The PDK used here is ASAP7 with modified .lib files: the timing, capacitance and power values were changed, while the .lef, .gds and wire RC files are unchanged. All results below are for the modified .lib, and differ from what the original PDK gives.

File: config.mk
export PLATFORM = asap7
export DESIGN_NAME = fpmul_rr_arbiter_flat
export DESIGN_NICKNAME = d
export VERILOG_FILES = /design/src/rtl/fpmul_rr_arbiter_pkg.sv /design/src/rtl/fpmul_rr_arbiter_if.sv /design/src/rtl/fpmul_rr_arbiter_rr_pick.sv /design/src/rtl/fpmul_rr_arbiter.sv /design/src/flat_wrapper.sv
export SDC_FILE = /design/constraint.sdc
export NUM_CORES = 1
export LEC_CHECK = 0
export BUFFER_PORTS_ARGS = -buffer_cell BUFx2_ASAP7_75t_R
export CORE_UTILIZATION = 50
export CORNER = TC
export DETAILED_ROUTE_END_ITERATION = 10
export PLACE_DENSITY = 0.86
export SLEW_MARGIN = 20
export SYNTH_ARGS = -nofsm -noshare
export SYNTH_HDL_FRONTEND = slang
export SYNTH_HIERARCHICAL = 1
export SYNTH_MINIMUM_KEEP_SIZE = 0
export SYNTH_SLANG_ARGS = --single-unit
export TC_NLDM_LIB_FILES = /design/modified/asap7sc7p5t_AO_RVT_TT_nldm_211120.lib /design/modified/asap7sc7p5t_INVBUF_RVT_TT_nldm_220122.lib /design/modified/asap7sc7p5t_OA_RVT_TT_nldm_211120.lib /design/modified/asap7sc7p5t_SIMPLE_RVT_TT_nldm_211120.lib /design/modified/asap7sc7p5t_SEQ_RVT_TT_nldm_220123.lib
File: constraint.sdc
# times in ps, capacitances in fF
create_clock -name clk -period 330 [get_ports clk]
set_input_delay 0 -clock clk [delete_from_list [all_inputs] [get_ports clk]]
set_output_delay 0 -clock clk [all_outputs]
set_load 3 [all_outputs]
File: src/rtl/fpmul_rr_arbiter_pkg.sv
// Shared types and constants for the FP multiplier round-robin arbiter.
package fp_pkg;

    localparam int FP_W = 32;
    localparam logic [FP_W-1:0] FP_QNAN = 32'h7FC00000;

    typedef enum logic [1:0] {
        IDLE  = 2'd0,
        ISSUE = 2'd1,
        WAIT  = 2'd2,
        RESP  = 2'd3
    } arb_state_t;

endpackage

File: src/rtl/fpmul_rr_arbiter_if.sv
// Requester and multiplier signals of the arbiter. The slave modport is the
// arbiter's view; the master modport is the clients plus multiplier side.
interface fpmul_rr_arbiter_if
    import fp_pkg::*;
#(
    parameter int N_REQ = 4,
    parameter int W     = FP_W
);
    logic [N_REQ-1:0]   req_valid;
    logic [N_REQ*W-1:0] req_op1;
    logic [N_REQ*W-1:0] req_op2;
    logic [N_REQ-1:0]   req_ready;
    logic [N_REQ-1:0]   rsp_valid;
    logic [W-1:0]       rsp_res;
    logic               rsp_err;
    logic               mul_ready;
    logic [W-1:0]       mul_op1;
    logic [W-1:0]       mul_op2;
    logic [W-1:0]       mul_res;
    logic               mul_done;

    modport slave (
        input  req_valid, req_op1, req_op2, mul_res, mul_done,
        output req_ready, rsp_valid, rsp_res, rsp_err, mul_ready, mul_op1, mul_op2
    );

    modport master (
        output req_valid, req_op1, req_op2, mul_res, mul_done,
        input  req_ready, rsp_valid, rsp_res, rsp_err, mul_ready, mul_op1, mul_op2
    );
endinterface

File: src/rtl/fpmul_rr_arbiter_rr_pick.sv
// Combinational round-robin picker: first set request at or after ptr,
// wrapping modulo N.
module rr_pick #(
    parameter int N  = 4,
    parameter int PW = $clog2(N)
) (
    input  logic [N-1:0]  req,
    input  logic [PW-1:0] ptr,
    output logic [N-1:0]  gnt_oh,
    output logic [PW-1:0] gnt_idx,
    output logic          any
);
    always_comb begin
        int idx;
        idx     = 0;
        gnt_oh  = '0;
        gnt_idx = '0;
        any     = 1'b0;
        for (int k = 0; k < N; k++) begin
            idx = int'(ptr) + k;
            if (idx >= N) idx = idx - N;
            if (!any && req[PW'(idx)]) begin
                any              = 1'b1;
                gnt_oh[PW'(idx)] = 1'b1;
                gnt_idx          = PW'(idx);
            end
        end
    end
endmodule

File: src/rtl/fpmul_rr_arbiter.sv
// Shares one FP multiplier among N_REQ requesters: round-robin grant, issue,
// wait for done or timeout, then a one-cycle result pulse to the winner.
module fpmul_rr_arbiter
    import fp_pkg::*;
#(
    parameter int N_REQ   = 4,
    parameter int W       = FP_W,
    parameter int TIMEOUT = 64
) (
    input  logic                 clk,
    input  logic                 rst,
    fpmul_rr_arbiter_if.slave    bus,
    output logic                 busy
);
    localparam int PW = $clog2(N_REQ);
    localparam int CW = $clog2(TIMEOUT) + 1;

    arb_state_t       state_q, state_d;
    logic [PW-1:0]    ptr_q, ptr_d;
    logic [PW-1:0]    gnt_q, gnt_d;
    logic [CW-1:0]    cnt_q, cnt_d;
    logic [N_REQ-1:0] req_ready_q, req_ready_d;
    logic [N_REQ-1:0] rsp_valid_q, rsp_valid_d;
    logic [W-1:0]     rsp_res_q, rsp_res_d;
    logic             rsp_err_q, rsp_err_d;
    logic             mul_ready_q, mul_ready_d;
    logic [W-1:0]     mul_op1_q, mul_op1_d;
    logic [W-1:0]     mul_op2_q, mul_op2_d;
    logic             busy_q, busy_d;

    logic [N_REQ-1:0] pick_oh;
    logic [PW-1:0]    pick_idx;
    logic             pick_any;

    rr_pick #(.N(N_REQ), .PW(PW)) u_pick (
        .req     (bus.req_valid),
        .ptr     (ptr_q),
        .gnt_oh  (pick_oh),
        .gnt_idx (pick_idx),
        .any     (pick_any)
    );

    always_comb begin
        state_d     = state_q;
        ptr_d       = ptr_q;
        gnt_d       = gnt_q;
        cnt_d       = cnt_q;
        req_ready_d = '0;
        rsp_valid_d = '0;
        rsp_res_d   = rsp_res_q;
        rsp_err_d   = rsp_err_q;
        mul_ready_d = 1'b0;
        mul_op1_d   = mul_op1_q;
        mul_op2_d   = mul_op2_q;
        case (state_q)
            IDLE: begin
                // Start pulse goes out together with the grant so the
                // multiplier sees it during the ISSUE cycle.
                if (pick_any) begin
                    gnt_d       = pick_idx;
                    mul_op1_d   = bus.req_op1[pick_idx*W +: W];
                    mul_op2_d   = bus.req_op2[pick_idx*W +: W];
                    req_ready_d = pick_oh;
                    mul_ready_d = 1'b1;
                    state_d     = ISSUE;
                end
            end
            ISSUE: begin
                cnt_d   = '0;
                state_d = WAIT;
            end
            WAIT: begin
                cnt_d = cnt_q + CW'(1);
                if (bus.mul_done) begin
                    rsp_res_d          = bus.mul_res;
                    rsp_err_d          = 1'b0;
                    rsp_valid_d[gnt_q] = 1'b1;
                    state_d            = RESP;
                end else if (cnt_q == CW'(TIMEOUT - 1)) begin
                    rsp_res_d          = W'(FP_QNAN);
                    rsp_err_d          = 1'b1;
                    rsp_valid_d[gnt_q] = 1'b1;
                    state_d            = RESP;
                end
            end
            RESP: begin
                ptr_d   = (gnt_q == PW'(N_REQ - 1)) ? '0 : gnt_q + PW'(1);
                state_d = IDLE;
            end
            default: state_d = IDLE;
        endcase
        busy_d = (state_d != IDLE);
    end

    always_ff @(posedge clk or negedge rst) begin
        if (!rst) begin
            state_q     <= IDLE;
            ptr_q       <= '0;
            gnt_q       <= '0;
            cnt_q       <= '0;
            req_ready_q <= '0;
            rsp_valid_q <= '0;
            rsp_res_q   <= '0;
            rsp_err_q   <= 1'b0;
            mul_ready_q <= 1'b0;
            mul_op1_q   <= '0;
            mul_op2_q   <= '0;
            busy_q      <= 1'b0;
        end else begin
            state_q     <= state_d;
            ptr_q       <= ptr_d;
            gnt_q       <= gnt_d;
            cnt_q       <= cnt_d;
            req_ready_q <= req_ready_d;
            rsp_valid_q <= rsp_valid_d;
            rsp_res_q   <= rsp_res_d;
            rsp_err_q   <= rsp_err_d;
            mul_ready_q <= mul_ready_d;
            mul_op1_q   <= mul_op1_d;
            mul_op2_q   <= mul_op2_d;
            busy_q      <= busy_d;
        end
    end

    assign bus.req_ready = req_ready_q;
    assign bus.rsp_valid = rsp_valid_q;
    assign bus.rsp_res   = rsp_res_q;
    assign bus.rsp_err   = rsp_err_q;
    assign bus.mul_ready = mul_ready_q;
    assign bus.mul_op1   = mul_op1_q;
    assign bus.mul_op2   = mul_op2_q;
    assign busy          = busy_q;
endmodule

File: src/flat_wrapper.sv
// flat-port wrapper written by rule: the top's interface ports become plain ports
module fpmul_rr_arbiter_flat import fp_pkg::*;
#(
    parameter int N_REQ   = 4,
    parameter int W       = FP_W,
    parameter int TIMEOUT = 64
)
  (clk, rst, busy, bus_req_valid, bus_req_op1, bus_req_op2, bus_mul_res, bus_mul_done, bus_req_ready, bus_rsp_valid, bus_rsp_res, bus_rsp_err, bus_mul_ready, bus_mul_op1, bus_mul_op2);
  fpmul_rr_arbiter_if #(.N_REQ(N_REQ), .W(W)) bus_i ();
  input  logic clk;
  input  logic rst;
  output logic busy;
  input wire logic [$bits(bus_i.req_valid)-1:0] bus_req_valid;
  input wire logic [$bits(bus_i.req_op1)-1:0] bus_req_op1;
  input wire logic [$bits(bus_i.req_op2)-1:0] bus_req_op2;
  input wire logic [$bits(bus_i.mul_res)-1:0] bus_mul_res;
  input wire logic [$bits(bus_i.mul_done)-1:0] bus_mul_done;
  output wire logic [$bits(bus_i.req_ready)-1:0] bus_req_ready;
  output wire logic [$bits(bus_i.rsp_valid)-1:0] bus_rsp_valid;
  output wire logic [$bits(bus_i.rsp_res)-1:0] bus_rsp_res;
  output wire logic [$bits(bus_i.rsp_err)-1:0] bus_rsp_err;
  output wire logic [$bits(bus_i.mul_ready)-1:0] bus_mul_ready;
  output wire logic [$bits(bus_i.mul_op1)-1:0] bus_mul_op1;
  output wire logic [$bits(bus_i.mul_op2)-1:0] bus_mul_op2;
  assign bus_i.req_valid = bus_req_valid;
  assign bus_i.req_op1 = bus_req_op1;
  assign bus_i.req_op2 = bus_req_op2;
  assign bus_i.mul_res = bus_mul_res;
  assign bus_i.mul_done = bus_mul_done;
  assign bus_req_ready = bus_i.req_ready;
  assign bus_rsp_valid = bus_i.rsp_valid;
  assign bus_rsp_res = bus_i.rsp_res;
  assign bus_rsp_err = bus_i.rsp_err;
  assign bus_mul_ready = bus_i.mul_ready;
  assign bus_mul_op1 = bus_i.mul_op1;
  assign bus_mul_op2 = bus_i.mul_op2;
  fpmul_rr_arbiter #(.N_REQ(N_REQ), .W(W), .TIMEOUT(TIMEOUT)) u_core (.clk(clk), .rst(rst), .bus(bus_i), .busy(busy));
endmodule
File: asap7_excerpts/config.mk
# From asap7/config.mk (excerpt)
# The design's config.mk overrides what is set with ?=.
export DONT_USE_CELLS          = *x1p*_ASAP7* *xp*_ASAP7*
export DONT_USE_CELLS          += SDF* ICG*
export PLACE_DENSITY ?= 0.60
export MIN_ROUTING_LAYER       ?= M2
export MIN_CLK_ROUTING_LAYER   ?= M4
export MAX_ROUTING_LAYER       ?= M7
File: asap7_excerpts/tech.lef
# From asap7/lef/asap7_tech_1x_201209.lef (excerpt)
LAYER M2
  TYPE ROUTING ;
  DIRECTION HORIZONTAL ;
  WIDTH 0.018 ;
  PITCH 0.045 0.036 ;
END M2
LAYER M3
  TYPE ROUTING ;
  DIRECTION VERTICAL ;
  PITCH 0.036 ;
  WIDTH 0.018 ;
END M3
LAYER M4
  TYPE ROUTING ;
  DIRECTION HORIZONTAL ;
  PITCH 0.048 ;
  WIDTH 0.024 ;
END M4
LAYER M5
  TYPE ROUTING ;
  DIRECTION VERTICAL ;
  PITCH 0.048 ;
  WIDTH 0.024 ;
END M5
LAYER M6
  TYPE ROUTING ;
  DIRECTION HORIZONTAL ;
  PITCH 0.064 ;
  WIDTH 0.032 ;
END M6
LAYER M7
  TYPE ROUTING ;
  DIRECTION VERTICAL ;
  PITCH 0.064 ;
  WIDTH 0.032 ;
  TYPE ROUTING ;
  DIRECTION VERTICAL ;
END M7
# From asap7/lef/asap7sc7p5t_28_R_1x_220121a.lef (excerpt)
SITE asap7sc7p5t
  CLASS CORE ;
  SIZE 0.054 BY 0.270 ;
END asap7sc7p5t
File: asap7_excerpts/setRC.tcl
# From asap7/setRC.tcl (excerpt)
# kohm/um and fF/um, for estimates until the routed wires are extracted.
set_layer_rc -layer M2 -resistance 4.62311E-02 -capacitance 1.84542E-01
set_layer_rc -layer M3 -resistance 3.63251E-02 -capacitance 1.53955E-01
set_layer_rc -layer M4 -resistance 2.03083E-02 -capacitance 1.89434E-01
set_layer_rc -layer M5 -resistance 1.93005E-02 -capacitance 1.71593E-01
set_layer_rc -layer M6 -resistance 1.18619E-02 -capacitance 1.76146E-01
set_layer_rc -layer M7 -resistance 1.25311E-02 -capacitance 1.47030E-01
set_wire_rc -signal -resistance 3.23151E-02 -capacitance 1.73323E-01
set_wire_rc -clock -resistance 5.13971E-02 -capacitance 1.44549E-01
File: asap7_excerpts/modified/cells.lib
/* modified .lib (not the original values) */
/* An excerpt, not the whole library; the values are the modified ones that the flow read. Cells:
   for some kinds of gate, the type with the most total area after synthesis of run 1. Some cells of
   the worst setup path after synthesis of run 1 are included. Some of that path's arcs have their
   delay table, with only the index points near the path's slews and loads. Where several tables fit
   an arc's edges, the slowest sets its delay; tables that set no delay on this path are left out.
   The other tables are samples, cut to their first index points. All files have the units and
   conditions of the first. Other cells, attributes and tables are omitted. */
/* /design/modified/asap7sc7p5t_AO_RVT_TT_nldm_211120.lib (modified) */
library (asap7sc7p5t_AO_RVT_TT_nldm_211120) {
  delay_model : table_lookup;
  capacitive_load_unit (1,ff);
  leakage_power_unit : "1pW";
  time_unit : "1ps";
  voltage_unit : "1V";
  nom_voltage : 0.7;
  lu_table_template (delay_template_7x7_x1) {
    variable_1 : input_net_transition;
    variable_2 : total_output_net_capacitance;
  }
  cell (AO21x1_ASAP7_75t_R) {
    area : 0.08748;
    leakage_power () {
      value : 242.666;
    }
    pin (Y) {
      direction : output;
      function : "(A1 * A2) + (B)";
      timing () {
        related_pin : "B";
        timing_sense : positive_unate;
        timing_type : combinational;
        when : "(!A1 * A2)";
        cell_rise (delay_template_7x7_x1) {
          index_1 ("5, 10");
          index_2 ("0.72, 1.44");
          values ( \
            "12.9263, 15.8259", \
            "14.5837, 17.489" \
          );
        }
      }
    }
    pin (A1) {
      direction : input;
      capacitance : 0.45594;
    }
    pin (A2) {
      direction : input;
      capacitance : 0.467416;
    }
    pin (B) {
      direction : input;
      capacitance : 0.468004;
    }
  }
  cell (AOI22x1_ASAP7_75t_R) {
    area : 0.1458;
    pin (Y) {
      direction : output;
      function : "(!A1 * !B1) + (!A1 * !B2) + (!A2 * !B1) + (!A2 * !B2)";
      timing () {
        related_pin : "B2";
        timing_sense : negative_unate;
        timing_type : combinational;
        when : "(!A1 * A2 * B1)";
        cell_rise (delay_template_7x7_x1) {
          index_1 ("5, 10, 20");
          index_2 ("0.72, 1.44");
          values ( \
            "11.3674, 14.0859", \
            "12.5933, 15.3415", \
            "14.9244, 17.7456" \
          );
        }
      }
    }
    pin (A1) {
      direction : input;
      capacitance : 0.878425;
    }
    pin (A2) {
      direction : input;
      capacitance : 0.988485;
    }
    pin (B1) {
      direction : input;
      capacitance : 0.801513;
    }
    pin (B2) {
      direction : input;
      capacitance : 0.919507;
    }
  }
}
/* /design/modified/asap7sc7p5t_INVBUF_RVT_TT_nldm_220122.lib (modified) */
library (asap7sc7p5t_INVBUF_RVT_TT_nldm_211120) {
  lu_table_template (delay_template_7x7_x1) {
    variable_1 : input_net_transition;
    variable_2 : total_output_net_capacitance;
  }
  power_lut_template (power_template_7x7_x1) {
    variable_1 : input_transition_time;
    variable_2 : total_output_net_capacitance;
  }
  cell (BUFx2_ASAP7_75t_R) {
    area : 0.0729;
    leakage_power () {
      value : 275.581;
    }
    pin (Y) {
      direction : output;
      function : "A";
      timing () {
        related_pin : "A";
        timing_sense : positive_unate;
        timing_type : combinational;
        cell_rise (delay_template_7x7_x1) {
          index_1 ("5, 10, 20, 40, 80");
          index_2 ("1.44, 2.88, 5.76, 11.52");
          values ( \
            "11.1404, 13.3216, 17.252, 24.7766", \
            "12.3098, 14.4451, 18.4476, 25.9275", \
            "14.435, 16.5847, 20.4978, 27.9759", \
            "17.9589, 20.176, 24.1299, 31.64", \
            "22.7341, 25.0172, 28.9998, 36.5502" \
          );
        }
      }
    }
    pin (A) {
      direction : input;
      capacitance : 0.406052;
    }
  }
  cell (INVx1_ASAP7_75t_R) {
    area : 0.04374;
    leakage_power () {
      value : 67.018;
    }
    pin (Y) {
      direction : output;
      function : "!A";
      timing () {
        related_pin : "A";
        timing_sense : negative_unate;
        timing_type : combinational;
        cell_rise (delay_template_7x7_x1) {
          index_1 ("20, 40");
          index_2 ("2.88, 5.76");
          values ( \
            "19.8947, 30.51", \
            "26.5419, 37.5642" \
          );
        }
      }
      internal_power () {
        related_pin : "A";
        rise_power (power_template_7x7_x1) {
          index_1 ("5, 10");
          index_2 ("0.72, 1.44");
          values ( \
            "0.145891, 0.149708", \
            "0.139484, 0.143086" \
          );
        }
      }
    }
    pin (A) {
      direction : input;
      capacitance : 0.464946;
    }
  }
  cell (INVx2_ASAP7_75t_R) {
    area : 0.05832;
    pin (Y) {
      direction : output;
      function : "!A";
      timing () {
        related_pin : "A";
        timing_sense : negative_unate;
        timing_type : combinational;
        cell_fall (delay_template_7x7_x1) {
          index_1 ("20, 40");
          index_2 ("1.44, 2.88");
          values ( \
            "9.01938, 12.1988", \
            "11.8438, 16.2382" \
          );
        }
      }
    }
    pin (A) {
      direction : input;
      capacitance : 0.894607;
    }
  }
}
/* /design/modified/asap7sc7p5t_OA_RVT_TT_nldm_211120.lib (modified) */
library (asap7sc7p5t_OA_RVT_TT_nldm_211120) {
  lu_table_template (delay_template_7x7_x1) {
    variable_1 : input_net_transition;
    variable_2 : total_output_net_capacitance;
  }
  power_lut_template (power_template_7x7_x1) {
    variable_1 : input_transition_time;
    variable_2 : total_output_net_capacitance;
  }
  cell (OA211x2_ASAP7_75t_R) {
    area : 0.11664;
    leakage_power () {
      value : 277.281;
    }
    pin (Y) {
      direction : output;
      function : "(A1 * B * C) + (A2 * B * C)";
      timing () {
        related_pin : "A1";
        timing_sense : positive_unate;
        timing_type : combinational;
        cell_rise (delay_template_7x7_x1) {
          index_1 ("5, 10");
          index_2 ("1.44, 2.88");
          values ( \
            "16.932, 19.6266", \
            "17.8389, 20.5369" \
          );
        }
      }
      internal_power () {
        related_pin : "C";
        when : "(!A1 * A2 * B)";
        rise_power (power_template_7x7_x1) {
          index_1 ("5, 10");
          index_2 ("1.44, 2.88, 5.76");
          values ( \
            "0.145961, 0.150755, 0.156881", \
            "0.144432, 0.149334, 0.155881" \
          );
        }
      }
    }
    pin (A1) {
      direction : input;
      capacitance : 0.366069;
    }
    pin (A2) {
      direction : input;
      capacitance : 0.387681;
    }
    pin (B) {
      direction : input;
      capacitance : 0.295359;
    }
    pin (C) {
      direction : input;
      capacitance : 0.303341;
    }
  }
}
/* /design/modified/asap7sc7p5t_SIMPLE_RVT_TT_nldm_211120.lib (modified) */
library (asap7sc7p5t_SIMPLE_RVT_TT_nldm_211120) {
  lu_table_template (delay_template_7x7_x1) {
    variable_1 : input_net_transition;
    variable_2 : total_output_net_capacitance;
  }
  cell (AND2x2_ASAP7_75t_R) {
    area : 0.08748;
    leakage_power () {
      value : 302.568;
    }
    pin (Y) {
      direction : output;
      function : "(A * B)";
    }
    pin (A) {
      direction : input;
      capacitance : 0.434993;
    }
    pin (B) {
      direction : input;
      capacitance : 0.47369;
    }
  }
  cell (AND3x1_ASAP7_75t_R) {
    area : 0.08748;
    pin (Y) {
      direction : output;
      function : "(A * B * C)";
      timing () {
        related_pin : "C";
        timing_sense : positive_unate;
        timing_type : combinational;
        cell_rise (delay_template_7x7_x1) {
          index_1 ("5, 10");
          index_2 ("0.72, 1.44, 2.88");
          values ( \
            "25.3987, 29.4848, 36.5363", \
            "26.47, 30.5491, 37.5917" \
          );
        }
      }
    }
    pin (A) {
      direction : input;
      capacitance : 0.53078;
    }
    pin (B) {
      direction : input;
      capacitance : 0.497714;
    }
    pin (C) {
      direction : input;
      capacitance : 0.497061;
    }
  }
  cell (NAND2x1_ASAP7_75t_R) {
    area : 0.08748;
    leakage_power () {
      value : 120.431;
    }
    pin (Y) {
      direction : output;
      function : "(!A) + (!B)";
      timing () {
        related_pin : "A";
        timing_sense : negative_unate;
        timing_type : combinational;
        cell_rise (delay_template_7x7_x1) {
          index_1 ("5, 10");
          index_2 ("0.72, 1.44, 2.88");
          values ( \
            "11.311, 14.542, 20.8439", \
            "13.1808, 16.5179, 22.7987" \
          );
        }
      }
    }
    pin (A) {
      direction : input;
      capacitance : 0.960478;
    }
    pin (B) {
      direction : input;
      capacitance : 0.960621;
    }
  }
  cell (NOR3x1_ASAP7_75t_R) {
    area : 0.16038;
    leakage_power () {
      value : 122.729;
    }
    pin (Y) {
      direction : output;
      function : "(!A * !B * !C)";
      timing () {
        related_pin : "A";
        timing_sense : negative_unate;
        timing_type : combinational;
        cell_rise (delay_template_7x7_x1) {
          index_1 ("5, 10");
          index_2 ("0.72, 1.44");
          values ( \
            "5.58964, 7.41217", \
            "6.41116, 8.28423" \
          );
        }
      }
    }
    pin (A) {
      direction : input;
      capacitance : 1.06583;
    }
    pin (B) {
      direction : input;
      capacitance : 1.03535;
    }
    pin (C) {
      direction : input;
      capacitance : 1.00051;
    }
  }
  cell (OR3x1_ASAP7_75t_R) {
    area : 0.08748;
    leakage_power () {
      value : 150.155;
    }
    pin (Y) {
      direction : output;
      function : "(A) + (B) + (C)";
      timing () {
        related_pin : "A";
        timing_sense : positive_unate;
        timing_type : combinational;
        cell_rise (delay_template_7x7_x1) {
          index_1 ("5, 10");
          index_2 ("0.72, 1.44");
          values ( \
            "9.97853, 12.2737", \
            "11.2353, 13.5262" \
          );
        }
      }
    }
    pin (A) {
      direction : input;
      capacitance : 0.591509;
    }
    pin (B) {
      direction : input;
      capacitance : 0.553062;
    }
    pin (C) {
      direction : input;
      capacitance : 0.553348;
    }
  }
  cell (TIEHIx1_ASAP7_75t_R) {
    area : 0.04374;
    leakage_power () {
      value : 1.20126;
    }
    pin (H) {
      direction : output;
      function : "1";
    }
  }
  cell (XOR2x2_ASAP7_75t_R) {
    area : 0.16038;
    leakage_power () {
      value : 294.333;
    }
    pin (Y) {
      direction : output;
      function : "(A * !B) + (!A * B)";
      timing () {
        related_pin : "A";
        timing_sense : positive_unate;
        timing_type : combinational;
        when : "!B";
        cell_rise (delay_template_7x7_x1) {
          index_1 ("5, 10, 20");
          index_2 ("1.44, 2.88");
          values ( \
            "19.7097, 23.0524", \
            "20.7419, 24.0823", \
            "22.6557, 25.9805" \
          );
        }
      }
    }
    pin (A) {
      direction : input;
      capacitance : 0.948462;
    }
    pin (B) {
      direction : input;
      capacitance : 1.00119;
    }
  }
}
/* /design/modified/asap7sc7p5t_SEQ_RVT_TT_nldm_220123.lib (modified) */
library (asap7sc7p5t_SEQ_RVT_TT_nldm_220123) {
  lu_table_template (delay_template_7x7) {
    variable_1 : input_net_transition;
    variable_2 : total_output_net_capacitance;
  }
  power_lut_template (passive_power_template_7x1) {
    variable_1 : input_transition_time;
  }
  cell (DFFASRHQNx1_ASAP7_75t_R) {
    area : 0.37908;
    leakage_power () {
      value : 467.459;
    }
    pin (QN) {
      direction : output;
      function : "IQN";
      timing () {
        related_pin : "CLK";
        timing_sense : non_unate;
        timing_type : rising_edge;
        cell_fall (delay_template_7x7) {
          index_1 ("5, 10, 20");
          index_2 ("0.72, 1.44, 2.88");
          values ( \
            "40.2836, 44.7624, 51.7564", \
            "41.6014, 46.0906, 53.088", \
            "44.1866, 48.677, 55.6758" \
          );
        }
      }
    }
    pin (CLK) {
      direction : input;
      capacitance : 0.495302;
      internal_power () {
        when : "(!D * !RESETN * !SETN * !QN)";
        rise_power (passive_power_template_7x1) {
          index_1 ("5, 10");
          values ( \
            "0.234972, 0.232415" \
          );
        }
      }
    }
    pin (D) {
      direction : input;
      capacitance : 0.600997;
    }
    pin (RESETN) {
      direction : input;
      capacitance : 0.791575;
    }
    pin (SETN) {
      direction : input;
      capacitance : 1.15501;
    }
    ff (IQN,IQNN) {
      clear : "!SETN";
      clocked_on : "CLK";
      next_state : "!D";
      preset : "!RESETN";
    }
  }
}
Results with the modified .lib:
==> Cells and area after synthesis of run 1, for the excerpt's cell types <==
{ "synth_cells_by_type": {"columns": ["cell_type", "count", "total_area_um2"], "rows": [
  ["DFFASRHQNx1", 120, 45.490],
  ["OA211x2", 89, 10.381],
  ["INVx1", 191, 8.354],
  ["BUFx2", 114, 8.311],
  ["AO21x1", 80, 6.998],
  ["AND2x2", 73, 6.386],
  ["NAND2x1", 68, 5.949],
  ["AND3x1", 43, 3.762],
  ["OR3x1", 43, 3.762],
  ["XOR2x2", 2, 0.321],
  ["AOI22x1", 2, 0.292],
  ["NOR3x1", 1, 0.160],
  ["INVx2", 2, 0.117],
  ["TIEHIx1", 1, 0.044],
  ["types not in the excerpt (16)", 128, 15.251],
  ["total", 957, 115.576]
]} }

==> Slew, load and delay along the worst setup path after synthesis of run 1 <==
No wires, ideal clock.
{ "synth_launch": {"kind": "reg-to-reg", "launch_clock_arrival_ps": 0.0} }
{ "synth_path_arcs": {"columns": ["cell_type", "pins", "edge_in_out", "input_slew_ps", "output_load_fF", "cell_delay_ps", "out_arrival_ps"], "rows": [
  ["DFFASRHQNx1", "CLK -> QN", "rise -> fall", 0.0, 1.39, 43.1, 43.1],
  ["INVx1", "A -> Y", "fall -> rise", 21.0, 4.01, 24.4, 67.5],
  ["INVx2", "A -> Y", "rise -> fall", 36.3, 2.01, 13.0, 80.5],
  ["AO221x1", "C -> Y", "fall -> fall", 14.1, 0.92, 30.6, 111.1],
  ["AOI22x1", "B2 -> Y", "fall -> rise", 12.7, 1.28, 15.4, 126.5],
  ["BUFx2", "A -> Y", "rise -> rise", 20.5, 4.29, 18.6, 145.1],
  ["BUFx2", "A -> Y", "rise -> rise", 14.8, 4.35, 17.5, 162.6],
  ["AND2x2", "A -> Y", "rise -> rise", 14.9, 0.46, 21.3, 183.9],
  ["AO21x1", "B -> Y", "rise -> rise", 8.5, 0.50, 13.2, 197.1],
  ["AND3x1", "C -> Y", "rise -> rise", 8.7, 0.39, 24.3, 221.4],
  ["AO221x1", "C -> Y", "rise -> rise", 11.0, 0.41, 17.4, 238.7],
  ["BUFx2", "A -> Y", "rise -> rise", 10.5, 0.60, 11.2, 249.9]
]} }
{ "synth_capture": {"arrival_time_ps": 249.9, "required_ps": 316.0, "setup_slack_ps": 66.1} }

Results with the modified .lib:
==> results of run 1 <==
routing by layer:
| metal | part of all wire [%] | track usage [%] | vias to the layer above |
|---|---|---|---|
| M4 | 15 | 7.14 | 277 |
| M5 | 7.2 | 7.17 | 0 |
| M1 | - | - | 4470 |
| M2 | 28 | 29.1 | 6120 |
| M7 | 0 | 0 | - |
| M6 | 0 | 0 | 0 |
| M3 | 49 | 31.3 | 1178 |
timing repair:
action,in CTS,in global routing
setup buffers,0,0
hold buffers,293,8
setup endpoints to repair,0,0
hold endpoints to repair,142,8
tightest hold or removal path, stage by stage:
cell and delay (ps):
BUFx2 10, BUFx2 10, AO21x1 16, AO221x1 21
state kept, by name, summed over array words and instances (netlist names):
signal,flops
u_core/busy,1
u_core/bus.rsp_res,32
u_core/bus.rsp_valid,4
u_core/ptr_q,2
u_core/bus.mul_op1,32
u_core/bus.req_ready,4
u_core/bus.mul_ready,1
u_core/state_q,2
u_core/gnt_q,2
u_core/bus.rsp_err,1
u_core/cnt_q,7
u_core/bus.mul_op2,32
logic make-up after synthesis:
group	Yosys count
AO/OA/AOI/OAI	280
XOR/XNOR	2
buffers and inverters	315
flip-flops	120
other	2
AND/OR/NAND/NOR	238
Yosys cell counts:
cell and number:
BUFx6f 4, AO32x1 3, OR2x2 4, OR4x1 3, AO21x1 80, OR3x1 43, OAI21x1 34, INVx2 2
NOR3x1 1, AO221x1 34, AO22x1 1, OA211x2 89, AND3x1 43, AO21x2 20, AND5x1 1, OR4x2 1
OA21x2 14, TIEHIx1 1, XOR2x2 2, AOI22x1 2, NAND2x1 68, AO221x2 1, TIELOx1 1, INVx1 191
OR5x1 1, BUFx2 114, BUFx3 4, DFFASRHQNx1 120, AOI21x1 2, AND2x2 73
worst paths after layout:
path	slack (ps)	start	end	cells past startpoint
setup / recovery	8	u_core/ptr_q[1]	u_core/bus.mul_op2[13]	14
max in group asynchronous	265	rst	u_core/bus.req_ready[1]	5
min in group asynchronous	4	rst	u_core/bus.mul_op2[20]	5
hold / removal	1	bus_req_op2[2]	u_core/bus.mul_op2[2]	4
setup reg to reg	8	u_core/ptr_q[1]	u_core/bus.mul_op2[13]	14
hold reg to reg	50	u_core/bus.mul_op2[13]	u_core/bus.mul_op2[13]	2
area by class of cell:
class / instances / area share, %
Sequential cell: 120 / 26.0
Clock inverter: 13 / 1.70
Multi-Input combinational cell: 520 / 29.8
Tie cell: 122 / 3.05
Tap cell: 112 / 1.86
Timing Repair Buffer: 722 / 30.3
Inverter: 193 / 4.84
Clock buffer: 19 / 2.42
cells in the final DEF, fill, tap and decap left out, types with 20 or more instances in the layout:
| cell type | instances |
|---|---|
| AO221x1 | 34 |
| TIEHIx1 | 120 |
| AO21x1 | 80 |
| DFFASRHQNx1 | 120 |
| NAND2x1 | 68 |
| AND2x2 | 73 |
| OAI21x1 | 34 |
| OA211x2 | 89 |
| AND3x1 | 43 |
| BUFx2 | 702 |
| OR3x1 | 43 |
| INVx1 | 190 |
| AO21x2 | 20 |
power by group:
part | total (mW) | switching [mW] | internal (mW) | leakage, nW
Clock | 0.493 | 0.212 | 0.281 | 15.9
Sequential | 0.696 | 0.0932 | 0.603 | 33.0
Combinational | 1.79 | 0.891 | 0.901 | 195
per-stage QoR:
step | setup slack (ps) | utilization, % | power, mW
after floorplan | 66.1 | - | 1.98
after global placement | 56.6 | 63.7 | 2.19
after detailed placement | 50.7 | 63.7 | 2.21
after CTS | 22.2 | 76.1 | 2.94
after global routing | 2.23 | 76.4 | 3.08
final | 8.34 | 76.4 | 2.98
==> impl_metrics.ini, run 1 <==
[place]
place_congestion = 0.609
dp.cells = 1488
place_hpwl_mm = 2.43
placed_area_sq_um = 146
portBuffers = 401

[synthesis]
yosysUniqueCellTypes = 30
syn_avg_cell_area_sq_um = 0.121
synthXorXnorAreaFrac_pct = 0.278
synth.area.top_cells = DFFASRHQNx1, OA211x2, INVx1
mappedNetlistArea_sq_um = 116
yosys.area_share.simple_pct = 18.2
synth.top_cell.area_share_pct = 39.4
synthCells = 957
yosysTopAreaCell = DFFASRHQNx1
synth_comb_area_leader = compound AO/OA/AOI/OAI gates
synthAdderAreaFrac_pct = 0
yosysSeqAreaShare_pct = 39.4
synth_compound_area_share_pct = 26.8
ys_ff_latch = 120
ys_warn_count = 34

[finish]
register_area_sq_um = 45.5
fin_nets = 1991
fillers = 1003
area_growth_pct = 51.6
finalInstanceArea_sq_um = 175
drive_gt1_share_pct = 56.2
stdcell_count = 1821
multi_input_area_sq_um = 52.3
n_antenna_cell = 0

[outcome]
status = finished clean

[drt]
num_vias = 12000
viasPerCell = 6.61
totalWireLength_mm = 3.77
drc = 0
ant_nets = 0
m2_length_mm = 1.07
dr_wl_m3_mm = 1.86
wl_m4_um = 567
drt_first_pass_iters = 4
drtIter0Drc = 252
routedWlPerCell_um = 2.07

[clock_tree]
cts_tree = built
clk_latency_ps = 46
clk_pin_slew_ps = 9
numCtsBuffers = 17
htreeDepth = 4
root_buffer = BUFx4
cts.sinks = 120
cts.repair.resized = 0
cts_buffer_depth = 2

[sta]
min_period_over_period_pct = 97.5
rsz0062_at_grt = false
finalHoldViolCount = 0
final.setup_skew_ps = 2.60
tightest_slew_ps = 161
min_period_ps = 322
final.setup.tns_ps = 0
slew_violations = 0
slew_headroom_pct = 49.8
setup_violations = 0
whs_ps = 1.48
fmaxAchievable_ghz = 3.11

[worst_setup_path]
critPathMaxStageDelay_ps = 46
cp.buffers_inverters = 8
cp_common_cell = BUFx2
slowest_stage = DFFASRHQNx1
end_kind = flip-flop
cp_cell_sequence = INVx1, INVx2, AO221x1, AOI22x1, BUFx6f, BUFx6f, BUFx3, NAND2x1, OA211x2, BUFx2, OR3x1, BUFx2, OAI21x1, BUFx2
path_class = reg2reg
path_max_fanout = 33
worstPathRequired_ps = 363
critPathTopFamily = buffers and inverters
start_kind = flip-flop
crit_arrival_ps = 355

[global_route]
grt.overflow.total = 0
grt_pass1_vias = 11900
grt_pass1_wl_mm = 5.84
grt_max_degree = 67
grt_use_total_pct = 15.2

[power_and_ir_drop]
p_leak_nw = 244
peakVddDrop_mv = 7.30
power_density_nw_per_um2 = 17000

[hold_path]
hp-class = in2reg

[floorplan]
core_area_sq_um = 229
die_h_um = 17.2
rows = 56
die_w_um = 17.2
die_area_sq_um = 296
initial_core_util_pct = 50.4
ioPinCount = 402

[job]
drv_cap = 0
(Power assumes the default switching activity.)
==> inputs of run 2 (changes only) <==
- MAX_ROUTING_LAYER: not set -> M5
Results with the modified .lib:
==> run 2 against run 1 <==
Against the previous run:
- setup slack gained 1.1 ps
- final area grew 0.13%
- highest routed layer unchanged
- via count shrank 0.68%
- die area is the same
- non-clock buffer count grew 4
- wire length shrank 1.3%
- register-to-register slack is essentially flat
- sequential cell count is the same
==> impl_metrics.ini, run 2 (synthesis gave the netlist of run 1 again) <==
[floorplan]
core_area_sq_um = 229
die_area_sq_um = 296
die_h_um = 17.2
die_w_um = 17.2
ioPinCount = 402
rows = 56
initial_core_util_pct = 50.4

[worst_setup_path]
reg2reg_setup_slack_ps = 9
crit_arrival_ps = 353
worstPathRequired_ps = 363
start_kind = flip-flop
path_max_fanout = 56
r2r_cells = 14
path_class = reg2reg
r2r_end = u_core/bus.mul_op2[7]
end_kind = flip-flop
r2r_start = u_core/ptr_q[1]

[outcome]
status = finished clean

[hold_path]
whs_endpoint = u_core/bus.mul_op1[10]
hp-class = in2reg
holdPathStages = 4
hold_start = bus_req_op1[10]

[power_and_ir_drop]
peakVddDrop_mv = 6.76
pwr-share-clk_pct = 16.9
power_density_nw_per_um2 = 17100
seqPwrFrac_pct = 23.1
p_comb_share_pct = 60.0
switching_share_pct = 39.8
p_leak_nw = 246
power_switching_mw = 1.20
p_int_mw = 1.81

[drt]
wl_m4_um = 543
drt_first_pass_iters = 4
routedWlPerCell_um = 2.04
ant_nets = 0
num_vias = 12000
totalWireLength_mm = 3.72
dr_wl_m3_mm = 1.85
drc = 0
m2_length_mm = 1.06
drtIter0Drc = 273
viasPerCell = 6.56

[clock_tree]
numCtsBuffers = 17
root_buffer = BUFx4
cts_buffer_depth = 2
cts.sinks = 120
cts_tree = built
htreeDepth = 4
clk_latency_ps = 47
clk_pin_slew_ps = 11

[sta]
min_period_over_period_pct = 97.1
rsz0062_at_grt = false
final.setup_skew_ps = 3.51
tightest_slew_ps = 157
slew_violations = 0
min_period_ps = 321
finalHoldViolCount = 0
setup_violations = 0
fmaxAchievable_ghz = 3.12
slew_headroom_pct = 51.0
final.setup.tns_ps = 0

[global_route]
grt_max_degree = 67
grt.overflow.total = 0
grt_pass1_vias = 11700
grt_pass1_wl_mm = 5.78
grt_use_total_pct = 19.6

[finish]
fin_nets = 1995
finalInstanceArea_sq_um = 175
final_cell_mix = BUFx2, INVx1, DFFASRHQNx1, TIEHIx1, OA211x2
n_antenna_cell = 0
final_common_cell = BUFx2
drive_gt1_share_pct = 56.3
area_growth_pct = 51.8

[place]
place_hpwl_mm = 2.44
place_congestion = 0.680
portBuffers = 401
placed_area_sq_um = 146

[job]
drv_cap = 0
[run 2: cell count changes in the layout (fill, tap and decap cells not counted)]
cell,before,now
BUFx2,702,704
INVx3,2,0
CKINVDCx10,2,1
INVx6,2,3
BUFx10,16,17
BUFx6f,4,6
CKINVDCx5p33,4,3
INVx8,2,4
[run 2: worst max-delay path by stage]
stage / from / endpoint / slack (ps) / cells past startpoint
after CTS: u_core/ptr_q[1] / u_core/bus.mul_op1[7] / 15 / 13
after global placement: u_core/ptr_q[1] / u_core/bus.mul_op1[19] / 44 / 9
after detailed placement: u_core/ptr_q[1] / u_core/bus.mul_op1[14] / 35 / 9
after global routing: u_core/ptr_q[1] / u_core/bus.mul_op1[31] / 7 / 11
final: u_core/ptr_q[1] / u_core/bus.mul_op2[7] / 9 / 14
after floorplan: u_core/ptr_q[1] / u_core/bus.mul_op1[0] / 66 / 11
[run 2: metrics by stage]
stage	worst slack [ps]	hold slack, ps	power (mW)	utilization, %	cells
floorplan	66.1	-16.3	1.98	-	1077
global route	7.26	0.00551	3.10	76.5	1825
detailed placement	35.1	15.0	2.22	63.7	1487
CTS	15.1	0.0445	2.96	76.1	1815
finish	9.42	2.35	3.01	76.5	1825
global placement	43.9	14.0	2.19	63.7	1487
[run 2: layer usage]
layer / up-vias / global-route usage (%) / share of wire (%)
M4: 261 / 7.02 / 15
M7: - / - / 0
M3: 1157 / 31.2 / 50
M1: 4478 / - / -
M6: 0 / - / 0
M5: 0 / 6.51 / 6.9
M2: 6067 / 29.0 / 29
[run 2: final cells by class]
class | instances | area, sq um
tap | 112 | 3.27
multi-input combinational | 520 | 52.3
tie | 122 | 5.34
sequential | 120 | 45.5
timing repair buffer | 726 | 53.6
clock buffer | 20 | 4.45
clock inverter | 12 | 2.57
inverter | 193 | 8.49
fill | 947 | 54.0
[run 2: timing repair]
action                                  in CTS  in global routing
hold buffers                               296                  7
hold endpoints to repair                   125                  7
endpoints found under the setup margin       0                  8
resized for setup                            0                  0
setup buffers                                0                  3
[run 2: power groups by stage]
stage	Clock (mW)	Sequential (mW)	Combinational (mW)
5_1_grt	0.523	0.704	1.88
3_3_place_gp	0	0.691	1.50
6_report	0.507	0.695	1.80
3_5_place_dp	0	0.694	1.52
4_1_cts	0.507	0.690	1.76
2_1_floorplan	0	0.670	1.31
[run 2: critical path, cell delays in order, from the launching register on]
cell and delay (ps):
DFFASRHQNx1 46, INVx1 28, INVx2 16, AO221x1 31
AOI22x1 15, BUFx6f 13, BUFx6f 16, BUFx6f 24
NAND2x1 10, OA211x2 22, BUFx2 12, OR3x1 20
BUFx2 13, OAI21x1 4, BUFx2 12
==> inputs of run 3 (changes only) <==
==> constraint.sdc (replaced) <==
# times in ps, capacitances in fF
create_clock -name clk -period 330 [get_ports clk]
set_input_delay 66 -clock clk [delete_from_list [all_inputs] [get_ports clk]]
set_output_delay 66 -clock clk [all_outputs]
set_load 3 [all_outputs]
Results with the modified .lib:
==> run 3 against run 2 <==
Against the previous run:
- critical endpoint is now u_core/bus.mul_op2[27]
- die area is the same
- largest power group unchanged
- cell count shrank 17%
- global-route usage shrank 3.0 points
==> impl_metrics.ini, run 3 (synthesis gave the netlist of run 1 again) <==
[clock_tree]
cts.sinks = 120
htreeDepth = 4
numCtsBuffers = 17
clk_latency_ps = 47
root_buffer = BUFx4
hold_buffers = 0
cts_buffer_depth = 2
clk_pin_slew_ps = 10
cts_tree = built
cts.repair.resized = 0
postCtsSetupRepairBufs = 0

[sta]
fmaxAchievable_ghz = 3.48
min_period_ps = 287
final.setup_skew_ps = 3.18
rsz0062_at_grt = false
setup_violations = 0
slew_violations = 0
tightest_slew_ps = 157
finalHoldViolCount = 0
min_period_over_period_pct = 87.0
slew_headroom_pct = 50.8
final.setup.tns_ps = 0

[place]
place_congestion = 0.647
portBuffers = 401
dp.cells = 1486
place_hpwl_mm = 2.44

[job]
drv_cap = 0

[drt]
drc = 0
ant_nets = 0
totalWireLength_mm = 3.11
routedWlPerCell_um = 2.05
viasPerCell = 6.64
drtIter0Drc = 240
dr_wl_m3_mm = 1.42
m2_length_mm = 1.00
drt_first_pass_iters = 4
num_vias = 10100
wl_m4_um = 438

[floorplan]
core_area_sq_um = 229
ioPinCount = 402
die_h_um = 17.2
rows = 56
initial_core_util_pct = 50.4
die_area_sq_um = 296
die_w_um = 17.2

[worst_setup_path]
critPathMaxStageDelay_ps = 46
crit_arrival_ps = 318
end_kind = flip-flop
worstPathRequired_ps = 361
path_class = reg2reg
cp_common_cell = AO221x1
path_max_fanout = 26
cp.buffers_inverters = 3
start_kind = flip-flop
critPathTopFamily = compound AO/OA/AOI/OAI gates
slowest_stage = DFFASRHQNx1
cp_cell_sequence = INVx1, INVx2, AO221x1, AOI22x1, BUFx3, AND2x2, AO21x1, AND3x1, AO221x1

[finish]
final_common_cell = BUFx2
final_cell_mix = BUFx2, INVx1, DFFASRHQNx1, TIEHIx1, OA211x2
fillers = 1243
fin_nets = 1688
drive_gt1_share_pct = 46.8
stdcell_count = 1518
n_antenna_cell = 0
area_growth_pct = 32.8

[global_route]
grt_pass1_wl_mm = 4.88
grt_pass1_vias = 9800
grt.overflow.total = 0
grt_use_total_pct = 16.6
grt_max_degree = 72

[hold_path]
hp-class = in2async

[power_and_ir_drop]
peakVddDrop_mv = 7.84
power_density_nw_per_um2 = 17900
finalPower_mw = 2.75
p_leak_nw = 202

[outcome]
status = finished clean
==> run 3: cell types whose count changed in the layout (fill, tap and decap cells not counted), sizes merged <==
cell | previous run | this run
BUF | 746 | 442
INV | 200 | 197
==> run 3: worst reg2reg max path: stages, from the launching register on <==
cell         delay, ps
DFFASRHQNx1         46
INVx1               27
INVx2               16
AO221x1             32
AOI22x1             28
BUFx3               30
AND2x2              32
AO21x1              15
AND3x1              25
AO221x1             20
==> run 3: final timing paths <==
check	startpoint	endpoint	slack, ps	depth (start not counted)
worst max-delay path	u_core/ptr_q[1]	u_core/bus.mul_op2[27]	43	9
worst min-delay path	rst	u_core/bus.mul_op2[26]	32	1
worst max register to register	u_core/ptr_q[1]	u_core/bus.mul_op2[27]	43	9
worst min register to register	u_core/bus.mul_op1[5]	u_core/bus.mul_op1[5]	39	1
max in group asynchronous	rst	u_core/bus.rsp_res[1]	223	2
min in group clk	bus_mul_res[1]	u_core/bus.rsp_res[1]	38	2
==> run 3: final cells by class <==
class | instances | area, sq um | share of cell area, %
clock inverters | 9 | 2.06 | 1.34
well taps | 112 | 3.27 | 2.13
inverters | 193 | 8.49 | 5.53
multi-input cells | 520 | 52.3 | 34.1
flip-flops and latches | 120 | 45.5 | 29.6
tie cells | 122 | 5.34 | 3.48
clock buffers | 23 | 5.53 | 3.60
repair buffers | 419 | 31.1 | 20.3
==> run 3: through the flow <==
step	hold WS, ps	worst slack, ps	cell area, sq um	util [%]
6_report	32.3	42.8	154	66.9
5_1_grt	31.2	30.4	154	66.9
4_1_cts	34.8	42.4	154	66.9
3_5_place_dp	39.5	37.2	146	63.6
3_3_place_gp	39.3	40.9	146	63.6
2_1_floorplan	38.1	66.1	121	-
==> run 3: where the power goes <==
part / switching [mW] / internal, mW
clock network: 0.200 / 0.343
registers: 0.0877 / 0.603
logic: 0.801 / 0.711
total: 1.09 / 1.66
==> run 3: metal layers <==
metal | track usage [%] | part of all wire [%] | vias to the layer above
M1 | - | - | 3864
M2 | 26.5 | 32 | 5090
M3 | 23.7 | 46 | 873
M4 | 6.52 | 14 | 249
M5 | 6.57 | 8.0 | 0
M6 | - | 0 | 0
M7 | - | 0 | -
